===== config.mk =====
export PLATFORM = ihp-sg13g2
export DESIGN_NAME = ifid_buf
export DESIGN_NICKNAME = d
export VERILOG_FILES = /design/src/rtl/ifid_buf.sv
export SDC_FILE = /design/constraint.sdc
export NUM_CORES = 1
export LEC_CHECK = 0
export ABC_AREA = 1
export BUFFER_PORTS_ARGS = -buffer_cell sg13g2_buf_1
export CAP_MARGIN = 20
export CORE_ASPECT_RATIO = 0.5
export CORE_MARGIN = 17
export CORE_UTILIZATION = 53
export DETAILED_ROUTE_END_ITERATION = 10
export PLACE_DENSITY = 0.91
export SYNTH_ARGS = -nofsm -noshare
export SYNTH_HDL_FRONTEND = slang
export SYNTH_SLANG_ARGS = --single-unit
export TNS_END_PERCENT = 10

===== constraint.sdc =====
create_clock -name clk -period 3.1 [get_ports clk]
set_input_delay 0.31 -clock clk [delete_from_list [all_inputs] [get_ports clk]]
set_output_delay 0.31 -clock clk [all_outputs]
set_load 0.02 [all_outputs]

===== src/rtl/ifid_buf.sv =====
// Two-entry IF/ID skid buffer; decoded fields are slices of the registered head.
// Ports: clk, reset, in_* (fetch side), flush, out_* (decode side). Macro: IFID_FLUSH_EN.
module ifid_buf #(
  parameter logic [31:0] NOP_WORD = 32'h00000000
) (
  input  logic        clk,
  input  logic        reset,
  input  logic        in_valid,
  output logic        in_ready,
  input  logic [31:0] in_instr,
  input  logic [31:0] in_pc4,
  input  logic        flush,
  output logic        out_valid,
  input  logic        out_ready,
  output logic [31:0] out_pc4,
  output logic [5:0]  out_op,
  output logic [4:0]  out_rs,
  output logic [4:0]  out_rt,
  output logic [4:0]  out_rd,
  output logic [4:0]  out_shamt,
  output logic [5:0]  out_funct,
  output logic [15:0] out_imm16,
  output logic [25:0] out_jaddr
);

  typedef enum logic [1:0] {
    EMPTY = 2'd0,
    ONE   = 2'd1,
    FULL  = 2'd2
  } state_t;

  typedef struct packed {
    logic [31:0] instr;
    logic [31:0] pc4;
  } ent_t;

  localparam ent_t NOP_ENT = '{instr: NOP_WORD, pc4: 32'h0};

  state_t state;
  ent_t   head;
  ent_t   tail;
  ent_t   new_ent;
  logic   push;
  logic   pop;
  logic   kill;

  assign in_ready  = (state != FULL);
  assign out_valid = (state != EMPTY);
  assign push      = in_valid && in_ready;
  assign pop       = out_valid && out_ready;
  assign new_ent   = '{instr: in_instr, pc4: in_pc4};

`ifdef IFID_FLUSH_EN
  assign kill = flush;
`else
  logic unused_flush;
  assign kill         = 1'b0;
  assign unused_flush = flush;
`endif

  // Head always holds NOP_ENT while empty, so outputs need no muxing.
  always_ff @(posedge clk or posedge reset) begin
    if (reset) begin
      state <= EMPTY;
      head  <= NOP_ENT;
      tail  <= NOP_ENT;
    end else if (kill) begin
      state <= EMPTY;
      head  <= NOP_ENT;
    end else begin
      unique case (state)
        EMPTY: begin
          if (push) begin
            head  <= new_ent;
            state <= ONE;
          end
        end
        ONE: begin
          case ({push, pop})
            2'b11: head <= new_ent;
            2'b10: begin
              tail  <= new_ent;
              state <= FULL;
            end
            2'b01: begin
              head  <= NOP_ENT;
              state <= EMPTY;
            end
            default: ;
          endcase
        end
        FULL: begin
          if (pop) begin
            head  <= tail;
            state <= ONE;
          end
        end
        default: begin
          state <= EMPTY;
          head  <= NOP_ENT;
        end
      endcase
    end
  end

  assign out_pc4   = head.pc4;
  assign out_op    = head.instr[31:26];
  assign out_rs    = head.instr[25:21];
  assign out_rt    = head.instr[20:16];
  assign out_rd    = head.instr[15:11];
  assign out_shamt = head.instr[10:6];
  assign out_funct = head.instr[5:0];
  assign out_imm16 = head.instr[15:0];
  assign out_jaddr = head.instr[25:0];

endmodule


==> results of run 1 <==
## kinds of logic after synthesis
family	synth area share [%]
and+or+nand+nor	20.85
muxes	6.003
AOI/OAI and AO/OA	7.657
DFF	56.94
buffers and inverters	8.550
## through the flow
stage	hold slack [ns]	util [%]
floorplan	0.2692	-
CTS	0.1186	68.47
global route	0.1159	68.47
detailed placement	0.2842	60.94
finish	0.1378	68.47
global placement	0.2784	60.94
## layout make-up
cell class              instances  share of cell area, %
repair buffers                258                  13.58
clock inverters                 2                0.07894
multi-input cells             425                  27.98
flip-flops and latches        130                  46.18
inverters                      32                  1.276
clock buffers                  49                  10.91
## path summary, 6_finish.rpt
path                         startpoint       endpoint  slack, ns
max                            state[0]       in_ready       1.47
min                        in_instr[18]  out_jaddr[18]       0.14
max reg2reg                    state[0]  out_imm16[10]       1.52
min reg2reg                    tail[59]       tail[59]       0.29
max in group asynchronous         reset       tail[32]       1.96
min in group asynchronous         reset        tail[2]       0.41
## layer usage
layer	share of wire, %	up-vias	track usage (%)
Metal5	0	-	0
Metal4	3.1	0	0.08523
Metal3	39	147	13.45
Metal2	58	2431	26.72
Metal1	-	2695	-
## registers in the layout, summed over array words and instances (netlist names)
signal and cells:
tail 64, out_pc4 32, out_imm16 10, out_jaddr 10, out_funct 6, out_op 6, state 2
## power by group through the flow
stage,registers [W],clock network [W],logic [W]
6_report,0.00371,0.00215,0.00223
5_1_grt,0.00377,0.00225,0.00245
4_1_cts,0.00371,0.00216,0.00224
3_5_place_dp,0.00372,0,0.00221
3_3_place_gp,0.00369,0,0.00214
2_1_floorplan,0.00391,0,0.00141
## placed cells by master (no fill, tap or decap), types with 2 or more instances in the layout
master	count
sg13g2_nor2b_1	37
sg13g2_mux2_1	37
sg13g2_buf_8	33
sg13g2_buf_1	258
sg13g2_inv_1	33
sg13g2_nor2_1	121
sg13g2_buf_16	16
sg13g2_nor3_1	64
sg13g2_o21ai_1	2
sg13g2_nand2_1	69
sg13g2_a21oi_1	91
sg13g2_dfrbpq_1	130
## worst min-delay path, delay by kind of cell
family,cells,cell delay [ns]
buf+inv,1,0.06
compound gates,1,0.05
simple gates,1,0.04
==> results.md, run 1 <==
GRT:
- Global routing used 9.576% of the available tracks across all layers.
- The number of global-route vias before repair is between 5,000 and 6,000.
- The first-pass GRT wire length is between 30,000 and 40,000 µm.
- Entering global routing, the biggest net connects 17 pins.
- After global routing the overflow that remains totals 0.
- The number of antenna violations at the first check in global routing was 0.

Pwr:
- The internal power component is 0.005798 W.
- The total power after layout is 0.008083 W.
- The worst voltage drop across the vdd grid is around 5700 µV.
- The proportion of power drawn by the clock network is 26.5%.
- The analysis attributes to cell leakage a power of 505.6 nW.
- The net switching power is 0.002285 W.
- The combinational share of power is between 20 and 30%.
- The share of total power consumed by net switching is between 20 and 30%.
- The part of the total power dissipated in sequential elements is a little under half.
- The total power divided by cell area is 586.1 mW/mm².

Yosys:
- For this run, the leading register cell type out of synthesis is sg13g2_dfrbpq_1.
- The count of unique library cells instantiated by Yosys is 17.
- The cell taking the most area after synthesis is sg13g2_dfrbpq_1.
- The instance count of the mapped netlist is roughly 670.
- By count the netlist is led by sg13g2_dfrbpq_1, sg13g2_nor2_1, sg13g2_a21oi_1.
- The netlist area before placement is 0.01118 mm².
- In the post-synthesis netlist, the biggest area contributors are sg13g2_dfrbpq_1, sg13g2_nor2_1, sg13g2_a21oi_1.
- The top-area cell type share of the netlist area is 56.94%.
- The sequential-to-total area share from yosys stat is 56.94%.
- Averaged over all synthesized cells, the footprint is roughly 17 µm².
- The synthesized flop and latch total is 130.
- Counting every net in the synthesized netlist gives 743.
- The count of warnings emitted by yosys is 1.
- The most common cell in the netlist is sg13g2_dfrbpq_1.

STA:
- Based on the critical path, the design can be clocked at up to 612.6 MHz.
- The number of max-fanout violations in the final report is 1.
- The final number of setup-violating endpoints is 0.
- On the final layout, the worst clock skew is 0.005848 ns.
- The total count of hold-check failures in the final report is 0.
- The worst pin sits at a relative slew slack of 89.07%.
- The number of max-slew violations in the final report came to 0.
- At the pin with the least slew margin, the transition time is 0.2740 ns.
- The fraction of the cycle the final worst path needs is 52.66%.
- Setup repair after global routing left no endpoint under its margin.
- The smallest clock period supported by the final layout is computed as 1.632 ns.
- The post-route worst setup slack is approximately 1.5 ns.
- In the final timing run, aggregate negative setup slack is 0 ns.

Clock network:
- The later pin in the worst-skew pair is clocked with a latency of 0.36 ns.
- Hold repair after CTS inserted 0 buffers.
- The worst-case clock buffer depth is 3.
- The post-cts sizing count is 0.
- The CTS tree is built.
- The number of buffers created by CTS is 49.
- After clock tree synthesis, the clock-pin slew on the worst setup and hold paths is 0.03 ns.
- CTS placed an instance of sg13g2_buf_8 at the clock tree root.
- The clock net in this run drives a total of 130 sinks.
- Once the clock tree was built, the setup fixing pass inserted 0 buffers.
- The number of H-tree branching levels is 5.

Die:
- The die is 136.7 µm tall.
- The number of primary I/O pins is ~180.
- For this configuration, the core starts out at a cell density of 55.52%.
- Row generation in the floorplan step produced 26 rows.
- The placeable core area is 0.02014 mm².
- The tapcell count is 0.
- The die span in x is 239.4 µm.
- The die covers between 0.03 and 0.04 mm².

Critical path:
- The maximum fanout encountered on the critical timing path is 8.
- For the worst setup path, the data arrival time is 1.32 ns.
- The type of element capturing the critical path is a primary output.
- Data on the critical path is required at its endpoint by ~2.8 ns.
- The worst path buffer plus inverter count is 4.
- The critical path runs through a total of 5 cells.
- The worst setup path is launched from a flip-flop.
- The critical path is of the flip-flop to primary output type.
- The delay of the slowest cell on the worst path is 0.21 ns.
- The kind of cell with the highest combined delay along the critical path is buffers and inverters.
- Traced cell by cell, the critical path runs through inv_2, nand2_1, buf_1, buf_1, buf_1.
- For this design, the slowest cell found on the critical path is sg13g2_dfrbpq_1.
- The count of cells along the worst register-to-register path is 9.
- Counting stages on the worst path, the most repeated cell is sg13g2_buf_1.

Final layout:
- The filler cells instantiated in the layout total 913.
- The number of nets in the layout is 965.
- The filler-free cell count of the finished design is between 800 and 900.
- The combined flip-flop and latch cell area is 0.006369 mm².
- After routing the design area is 0.01379 mm².
- In the final layout, the share of cells above drive strength 1 is 5.804%.
- Summing all multi-input logic gate instances after layout gives between 0.003 and 0.004 mm².
- The total inserted antenna cells is 0.
- Relative to the synthesized area, the layout overhead comes to 23.31%.

Routing:
- The remaining antenna violation count is 0.
- The total routed wirelength is 23,150 µm.
- The total Metal3 wirelength after detailed routing is 9090 µm.
- The via-per-instance ratio is 5.885.
- The wire length on Metal2 is 13,340 µm.
- For this run, design rule violations remaining after detail routing come to 0.
- The starting DRC count in detailed routing is 422.
- The first-pass iteration count of the detailed router is 4.
- The length of routed Metal4 wiring is 714 µm.
- The total via count after detailed routing is 5,273.
- The routed length per placed instance is 25.83 µm.

Placed design:
- The minimum setup slack after placement is 1.356 ns.
- The post-placement cell count is 845.
- The number of input and output port buffers inserted is 175.
- The post-detailed-placement cell area is 0.01228 mm².
- The global placer's final weighted congestion is about 0.5.
- After legalization and detailed placement, the total HPWL measured 17,650 µm.

Hold path:
- The type of the worst min-delay path is input pin to flip-flop.
- The worst hold path was traced through 3 stages.

Status:
- The checks that failed: fanout limit.
- The flow ran to the end, but the final reports show violations.

Run:
- Max-cap violations in this run came to 0.
(Power assumes the default switching activity.)
==> run 2, diff against run 1 <==
--- a/config.mk
+++ b/config.mk
@@ -5,14 +5,14 @@
 export SDC_FILE = /design/constraint.sdc
 export NUM_CORES = 1
 export LEC_CHECK = 0
-export ABC_AREA = 1
+export ABC_AREA = 0
 export BUFFER_PORTS_ARGS = -buffer_cell sg13g2_buf_1
 export CAP_MARGIN = 20
 export CORE_ASPECT_RATIO = 0.5
 export CORE_MARGIN = 17
-export CORE_UTILIZATION = 53
+export CORE_UTILIZATION = 48
 export DETAILED_ROUTE_END_ITERATION = 10
-export PLACE_DENSITY = 0.91
+export PLACE_DENSITY = 0.88
 export SYNTH_ARGS = -nofsm -noshare
 export SYNTH_HDL_FRONTEND = slang
 export SYNTH_SLANG_ARGS = --single-unit
==> constraint.sdc (replaced) <==
create_clock -name clk -period 1.4 [get_ports clk]
set_input_delay 0.14 -clock clk [delete_from_list [all_inputs] [get_ports clk]]
set_output_delay 0.14 -clock clk [all_outputs]
set_load 0.02 [all_outputs]
==> results.md, run 2 <==
Status:
- The run finished, with violations left.
- The checks that failed: fanout limit.

Die:
- The die span in x is 247.2 µm (+3.2%).
- The tapcell count is 0 (unchanged).
- The site row count is 27 (+3.8%).
- The die height is 140.6 µm (+2.8%).
- The effective utilization at floorplan is 50.25% (-5.3 points).
- The die footprint came to 0.03475 mm² (+6.2%).
- The placeable core area came to 0.02170 mm² (+7.7%).
- The number of primary I/O pins is 177 (unchanged).

GRT:
- The largest net degree at the start of global routing came to 17 (unchanged).
- The overflow left after global routing came to 0 (unchanged).
- The number of global-route vias before repair is 4,960 (-8.8%).
- The first-pass GRT wire length is 36,270 µm (-1.4%).
- The number of antenna violations at the first check in global routing was 0 (unchanged).
- The total global-route track usage is 8.991% (-0.58 points).

Yosys:
- The post-synth net total is 551 (-26%).
- In the post-synthesis netlist, the cell with the most instances is sg13g2_dfrbpq_1.
- The top-area cell type share of the netlist area came to 58.41% (+1.5 points).
- The synthesized area divided by synthesized cell count came to 22.63 µm² (+36%).
- The count of warnings emitted by yosys is 1 (unchanged).
- By area the synthesized netlist is led by sg13g2_dfrbpq_1, sg13g2_mux2_1, sg13g2_a22oi_1.
- The instance count of the mapped netlist is 482 (-28%).
- The most used flip-flop cell after synthesis is sg13g2_dfrbpq_1.
- The cell taking the most area after synthesis is sg13g2_dfrbpq_1.
- The commonest cells after synthesis are sg13g2_dfrbpq_1, sg13g2_a22oi_1, sg13g2_mux2_1.
- The synthesized flop and latch total was 130 (unchanged).
- The sequential-to-total area share from yosys stat is 58.41% (+1.5 points).
- The netlist area before placement came to 0.01091 mm² (-2.5%).
- The count of unique library cells instantiated by Yosys is 20 (+3).

Final layout:
- The top cell types in the final layout, fill and taps aside, are sg13g2_buf_1, sg13g2_dfrbpq_1, sg13g2_a22oi_1, sg13g2_dlygate4sd3_1, sg13g2_mux2_1.
- The signed area change from the synthesized netlist to the final layout is 30.76%.
- The ratio of cells with drive above 1 in the final layout came to 18.30% (+12 points).
- The most common library cell in the layout ignoring fill and taps is sg13g2_buf_1.
- The total inserted antenna cells is 0 (unchanged).
- The register with the most flip-flops in the final layout is tail.
- The flip-flop count of the largest register after layout is 64 (unchanged).
- The number of nets in the layout is 845 (-12%).
- The layout filler cell count is 956 (+4.7%).

STA:
- For this run, the top clock speed supported by timing is 789.7 MHz.
- The clock period minus worst slack is 1.266 ns.
- The worst slew slack as a fraction of its limit is 90.32% (+1.2 points).
- Setup repair after global routing left no endpoint under its margin.
- Dividing the final minimum period by the clock period gives 90.45%.
- The sum of negative setup slack is 0 ns (unchanged).
- The final number of setup-violating endpoints is 0 (unchanged).
- The worst clock skew is 0.006944 ns (+0.001097 ns).
- The total count of hold-check failures in the final report came to 0 (unchanged).
- The worst-margin pin slew came to 0.2427 ns (-0.03129 ns).
- The number of max-slew violations in the final report is 0 (unchanged).
- The number of max-fanout violations in the final report is 1 (unchanged).

Placed design:
- The global placer's final weighted congestion is 0.4892 (-2.6%).
- The number of input and output port buffers inserted is 175 (unchanged).
- The HPWL after detailed placement is 16,340 µm (-7.4%).

Clock network:
- TritonCTS built the clock tree.
- The later-pin clock latency in the skew report is 0.36 ns (about the same).
- The number of buffers created by CTS is 49 (unchanged).
- The total clock sinks is 130 (unchanged).
- The root cell of the clock tree is sg13g2_buf_8.
- The number of H-tree branching levels came to 5 (unchanged).
- The clock slew seen by the registers of the worst setup and hold paths is 0.02 ns (about the same).
- The worst-case clock buffer depth is 3 (unchanged).

Routing:
- The starting DRC count in detailed routing is 337 (-20%).
- The routed length per placed instance is 30.16 µm (+17%).
- The first-pass iteration count of the detailed router is 4 (unchanged).
- The total routed wirelength is 23,410 µm (+1.1%).
- The remaining antenna violation count came to 0 (unchanged).
- The via-per-instance ratio is 6.187 (+5.1%).
- The total via count after detailed routing is 4,801 (-9.0%).
- The post-route DRC violation count is 0 (unchanged).

Critical path:
- The worst register-to-register path begins at state[1].
- The maximum fanout encountered on the critical timing path came to 8 (unchanged).
- The worst path buffer plus inverter count was 3 (-1).
- The delay of the slowest cell on the worst path is 0.26 ns (+0.05 ns).
- Walking the worst path, the cells encountered are nor2b_1, buf_2, inv_1, buf_1.
- The arrival time at the worst endpoint is 1.13 ns (-0.19 ns).
- The critical path is of the flip-flop to primary output type.
- The worst setup path is captured at a primary output.
- The launch point of the critical path is state[1].
- The nature of the critical path startpoint is a flip-flop.
- The master of the slowest instance on the critical path is sg13g2_dfrbpq_1.
- The endpoint required time on the critical path is 1.26 ns (-1.53 ns).
- The kind of cell with the highest combined delay along the critical path is buffers and inverters.

Pwr:
- The proportion of power drawn by the clock network was 31.4% (+4.9 points).
- The worst voltage drop across the vdd grid is 10,880 µV (+91%).
- The total power divided by cell area came to 1064 mW/mm² (+82%).
- The total power after layout is 0.01517 W (+88%).
- The combinational share of power was 19.5% (-8.1 points).
- The net switching power is 0.003683 W (+61%).
- The part of the total power dissipated in sequential elements was 49.0% (+3.1 points).
- The internal power component was 0.01149 W (+98%).
- The leakage dissipation is 603.4 nW (+19%).
- The share of total power consumed by net switching was 24.27% (-4.0 points).

Hold path:
- The type of the worst min-delay path is input pin to flip-flop.
- The worst hold path begins at in_pc4[24].

Run:
- The count of max-cap constraint violations is 0 (unchanged).
run 2: cell count changes after synthesis, moves of 33 or more:
cell,change
sg13g2_nor2_1,-113
sg13g2_nand2_1,-68
sg13g2_a22oi_1,+64
sg13g2_nor3_1,-64
sg13g2_nor2_2,+56
sg13g2_nor2b_1,-35
sg13g2_a21oi_1,-33
run 2: power groups by stage:
stage               clock, W  sequential [W]  combinational (W)
detailed placement         0         0.00744            0.00283
CTS                  0.00478         0.00742            0.00295
global placement           0         0.00739            0.00274
finish               0.00477         0.00744            0.00296
global route         0.00499         0.00754            0.00322
floorplan                  0         0.00767            0.00189
run 2: worst register-to-register path: cells and delay by family (launching register included):
kind,cells,stage delay (ns)
muxes,2,0.42
buffers and inverters,2,0.30
AOI/OAI and AO/OA,1,0.04
and+or+nand+nor,1,0.08
DFF,1,0.26
run 2: through the flow:
step	utilization, %	hold slack, ns	instances	instance area, µm²	worst slack (ns)
after floorplan	-	0.2211	482	10910	0.4349
after global placement	54.06	0.2873	663	11730	0.2094
after detailed placement	54.06	0.2881	663	11730	0.1571
after CTS	65.71	0.01046	776	14260	0.01843
after global routing	65.71	0.002376	776	14260	0.04395
final	65.71	0.01833	776	14260	0.1337
run 2: final timing paths:
check                                 to  slack, ns  depth (start not counted)
setup reg to reg           out_imm16[13]       0.17                          6
setup / recovery                in_ready       0.13                          4
min in group asynchronous      out_op[0]       0.04                          2
hold reg to reg               out_pc4[6]       0.29                          2
max in group asynchronous        tail[5]       0.91                          4
hold / removal                  tail[24]       0.02                          2
run 2: repair_timing:
item	in CTS	in global routing
endpoints found under the setup margin	0	1
resized for setup	0	1
setup buffers	0	0
hold endpoints to repair	65	0
hold buffers	62	0
run 2: metal layers:
layer | vias to the layer above | routed length, µm | GRT usage [%]
Metal5 | - | 4 | 0
Metal4 | 3 | 941 | 0.03867
Metal3 | 160 | 8495 | 11.56
Metal2 | 2265 | 13970 | 26.27
Metal1 | 2373 | - | -
run 2: cells by family (layout without fill, tap and decap cells):
group           after synthesis  count (layout)  synth area share (%)
simple gates                 73              73                 6.922
flops                       130             130                 58.41
buf+inv                      80             374                 11.08
compound gates              133             133                 12.51
mux                          66              66                 11.08
run 2: final cells by class:
class                   count  area, µm²  area share (%)
inverters                   3      21.77          0.1527
multi-input cells         272       3329           23.35
repair buffers            320       3026           21.22
clock inverters             2      10.89         0.07634
flip-flops and latches    130       6369           44.66
clock buffers              49       1504           10.55
==> run 3, diff against run 2 <==
--- a/config.mk
+++ b/config.mk
@@ -10,9 +10,9 @@
 export CAP_MARGIN = 20
 export CORE_ASPECT_RATIO = 0.5
 export CORE_MARGIN = 17
-export CORE_UTILIZATION = 48
+export CORE_UTILIZATION = 40
 export DETAILED_ROUTE_END_ITERATION = 10
-export PLACE_DENSITY = 0.88
+export PLACE_DENSITY = 0.77
 export SYNTH_ARGS = -nofsm -noshare
 export SYNTH_HDL_FRONTEND = slang
 export SYNTH_SLANG_ARGS = --single-unit
==> results.md, run 3 (synthesis results as in run 2) <==
STA:
- The number of max-slew violations in the final report is 0 (unchanged).
- The clock period minus worst slack is 1.275 ns (+0.009063 ns).
- The final number of setup-violating endpoints is 0 (unchanged).
- The total count of hold-check failures in the final report is 0 (unchanged).
- The fraction of the cycle the final worst path needs was 91.10% (+0.65 points).
- The sum of negative setup slack is 0 ns (unchanged).
- The post-route worst setup slack is 0.1246 ns (-0.009063 ns).
- The fmax is 784.1 MHz (-0.71%).
- The worst-margin pin slew came to 0.2308 ns (-0.01189 ns).
- Setup repair after global routing left no endpoint under its margin.
- The worst clock skew is 0.005489 ns (-0.001455 ns).
- The number of max-fanout violations in the final report is 1 (unchanged).
- The worst slew slack as a fraction of its limit is 90.80% (+0.47 points).

Clock network:
- In this run the clock root is driven by a sg13g2_buf_8.
- The clock slew seen by the registers of the worst setup and hold paths is 0.02 ns (about the same).
- The number of buffers created by CTS is 49 (unchanged).
- The later-pin clock latency in the skew report was 0.36 ns (about the same).
- The worst-case clock buffer depth came to 3 (unchanged).
- The total clock sinks is 130 (unchanged).
- The number of H-tree branching levels is 5 (unchanged).
- The CTS tree is built.

GRT:
- The first-pass GRT wire length is 35,020 µm (-3.4%).
- The number of global-route vias before repair is 4,926 (-0.69%).
- The largest net degree at the start of global routing is 17 (unchanged).
- The overflow left after global routing is 0 (unchanged).
- The total global-route track usage is 7.427% (-1.6 points).
- The number of antenna violations at the first check in global routing came to 0 (unchanged).

Routing:
- The first-pass iteration count of the detailed router is 4 (unchanged).
- The post-route DRC violation count is 0 (unchanged).
- The total routed wirelength is 22,750 µm (-2.8%).
- The length of routed Metal4 wiring is 698 µm (-26%).
- The routed length per placed instance is 29.35 µm (-2.7%).
- The total Metal3 wirelength after detailed routing was 7915 µm (-6.8%).
- The starting DRC count in detailed routing is 249 (-26%).
- The total via count after detailed routing was 4,631 (-3.5%).
- The wire length on Metal2 was 14,130 µm (+1.2%).
- The via-per-instance ratio is 5.975 (-3.4%).
- Routed signal wires occupy layers up through Metal4.
- The remaining antenna violation count is 0 (unchanged).

Placed design:
- The minimum setup slack after placement is 0.1988 ns (+0.04175 ns).
- The global placer's final weighted congestion is 0.4850 (-0.86%).
- The HPWL after detailed placement is 16,650 µm (+1.9%).
- The number of input and output port buffers inserted came to 175 (unchanged).
- The post-detailed-placement cell area was 0.01168 mm² (-0.45%).

Final layout:
- The register with the most flip-flops in the final layout is tail.
- The number of nets in the layout is 844 (-0.12%).
- The flip-flop count of the largest register after layout is 64 (unchanged).
- The signed area change from the synthesized netlist to the final layout is 30.08%.
- The layout filler cell count is 1,342 (+40%).
- The top cell types in the final layout, fill and taps aside, are sg13g2_buf_1, sg13g2_dfrbpq_1, sg13g2_a22oi_1, sg13g2_mux2_1, sg13g2_dlygate4sd3_1.
- The post-layout utilization of the core came to 53.74% (-12 points).
- The post-route cell area is 0.01419 mm² (-0.52%).
- The ratio of cells with drive above 1 in the final layout came to 19.23% (+0.93 points).
- The library cell used most frequently in the layout, excluding fill and tap cells, is sg13g2_buf_1.
- The total inserted antenna cells is 0 (unchanged).

Pwr:
- The share of total power consumed by net switching was 23.92% (-0.35 points).
- The proportion of power drawn by the clock network is 31.4% (about the same).
- The internal power component is 0.01149 W (about the same).
- The worst voltage drop across the vdd grid is 10,210 µV (-6.1%).
- The part of the total power dissipated in sequential elements is 49.2% (+0.2 points).
- The total power divided by cell area is 1064 mW/mm² (about the same).
- The net switching power was 0.003612 W (-1.9%).
- The leakage dissipation is 899.0 nW (+49%).
- The combinational share of power came to 19.4% (about the same).

Die:
- The tapcell count is 0 (unchanged).
- The number of primary I/O pins came to 177 (unchanged).
- The effective utilization at floorplan was 41.31% (-8.9 points).
- The placeable core area is 0.02640 mm² (+22%).
- The die height came to 150.8 µm (+7.2%).
- The die span in x was 267.5 µm (+8.2%).
- The die footprint is 0.04033 mm² (+16%).
- The site row count was 30 (+11%).

Critical path:
- The endpoint required time on the critical path is 1.26 ns (about the same).
- The type of element capturing the critical path is a primary output.
- By startpoint and endpoint, the worst setup path is classified as flip-flop to primary output.
- The maximum fanout encountered on the critical timing path is 8 (unchanged).
- The nature of the critical path startpoint is a flip-flop.
- The arrival time at the worst endpoint is 1.14 ns (about the same).

Status:
- The checks that failed: fanout limit.
- The run finished, with violations left.

Hold path:
- The type of the worst min-delay path is input pin to flip-flop.

Run:
- The count of max-cap constraint violations is 0 (unchanged).
## run 3: cell count changes in the layout (fill, tap and decap cells not counted), sizes merged
cell         previous run  this run
dlygate4sd3            62        60
buf                   307       308
## run 3: power groups by stage
stage               Combinational (W)  Sequential [W]  Clock (W)
floorplan                     0.00189         0.00767          0
global placement              0.00275         0.00740          0
detailed placement            0.00281         0.00745          0
CTS                           0.00293         0.00742    0.00478
global route                  0.00319         0.00756    0.00496
finish                        0.00293         0.00743    0.00473
## run 3: stage by stage
step | hold slack (ns) | cells | total power, W
final | 0.01818 | 775 | 0.01510
after global routing | 0.002486 | 775 | 0.01571
after CTS | 0.002112 | 770 | 0.01514
after detailed placement | 0.2904 | 664 | 0.01026
after global placement | 0.2865 | 664 | 0.01015
after floorplan | 0.2211 | 482 | 0.009565
## run 3: critical path, cell delays in order, from the launching register on
cell and delay, ns:
sg13g2_dfrbpq_2 0.22, sg13g2_nor2b_2 0.13, sg13g2_buf_4 0.13, sg13g2_buf_1 0.11, sg13g2_inv_1 0.06, sg13g2_buf_1 0.12
## run 3: final timing paths
| check | startpoint | to | slack, ns | cells after the start |
|---|---|---|---|---|
| worst max-delay path | state[1] | in_ready | 0.12 | 5 |
| worst min-delay path | in_pc4[0] | tail[0] | 0.02 | 2 |
| worst max register to register | state[1] | out_imm16[15] | 0.21 | 6 |
| worst min register to register | out_pc4[6] | out_pc4[6] | 0.29 | 2 |
| max in group asynchronous | reset | tail[10] | 0.88 | 4 |
| min in group asynchronous | reset | tail[45] | 0.18 | 3 |
## run 3: final cells by class
type                       count  area [µm²]  share of cell area [%]
sequential                   130        6370                   44.90
multi-input combinational    272        3333                   23.49
timing repair buffer         319        2947                   20.77
clock buffer                  49        1504                   10.60
inverter                       3       21.77                  0.1535
clock inverter                 2       10.89                 0.07674
## run 3: timing repair
action,4_1_cts,5_1_grt
hold buffers,55,5
setup buffers,0,0
gates resized for setup,1,3
gates cloned,0,0
endpoints found under the setup margin,1,1
hold endpoints to repair,59,5
## run 3: per-layer routing
metal	up-vias	global-route usage, %
Metal2	2155	21.98
Metal4	0	0.2710
Metal1	2368	-
Metal3	108	9.298
Metal5	-	0
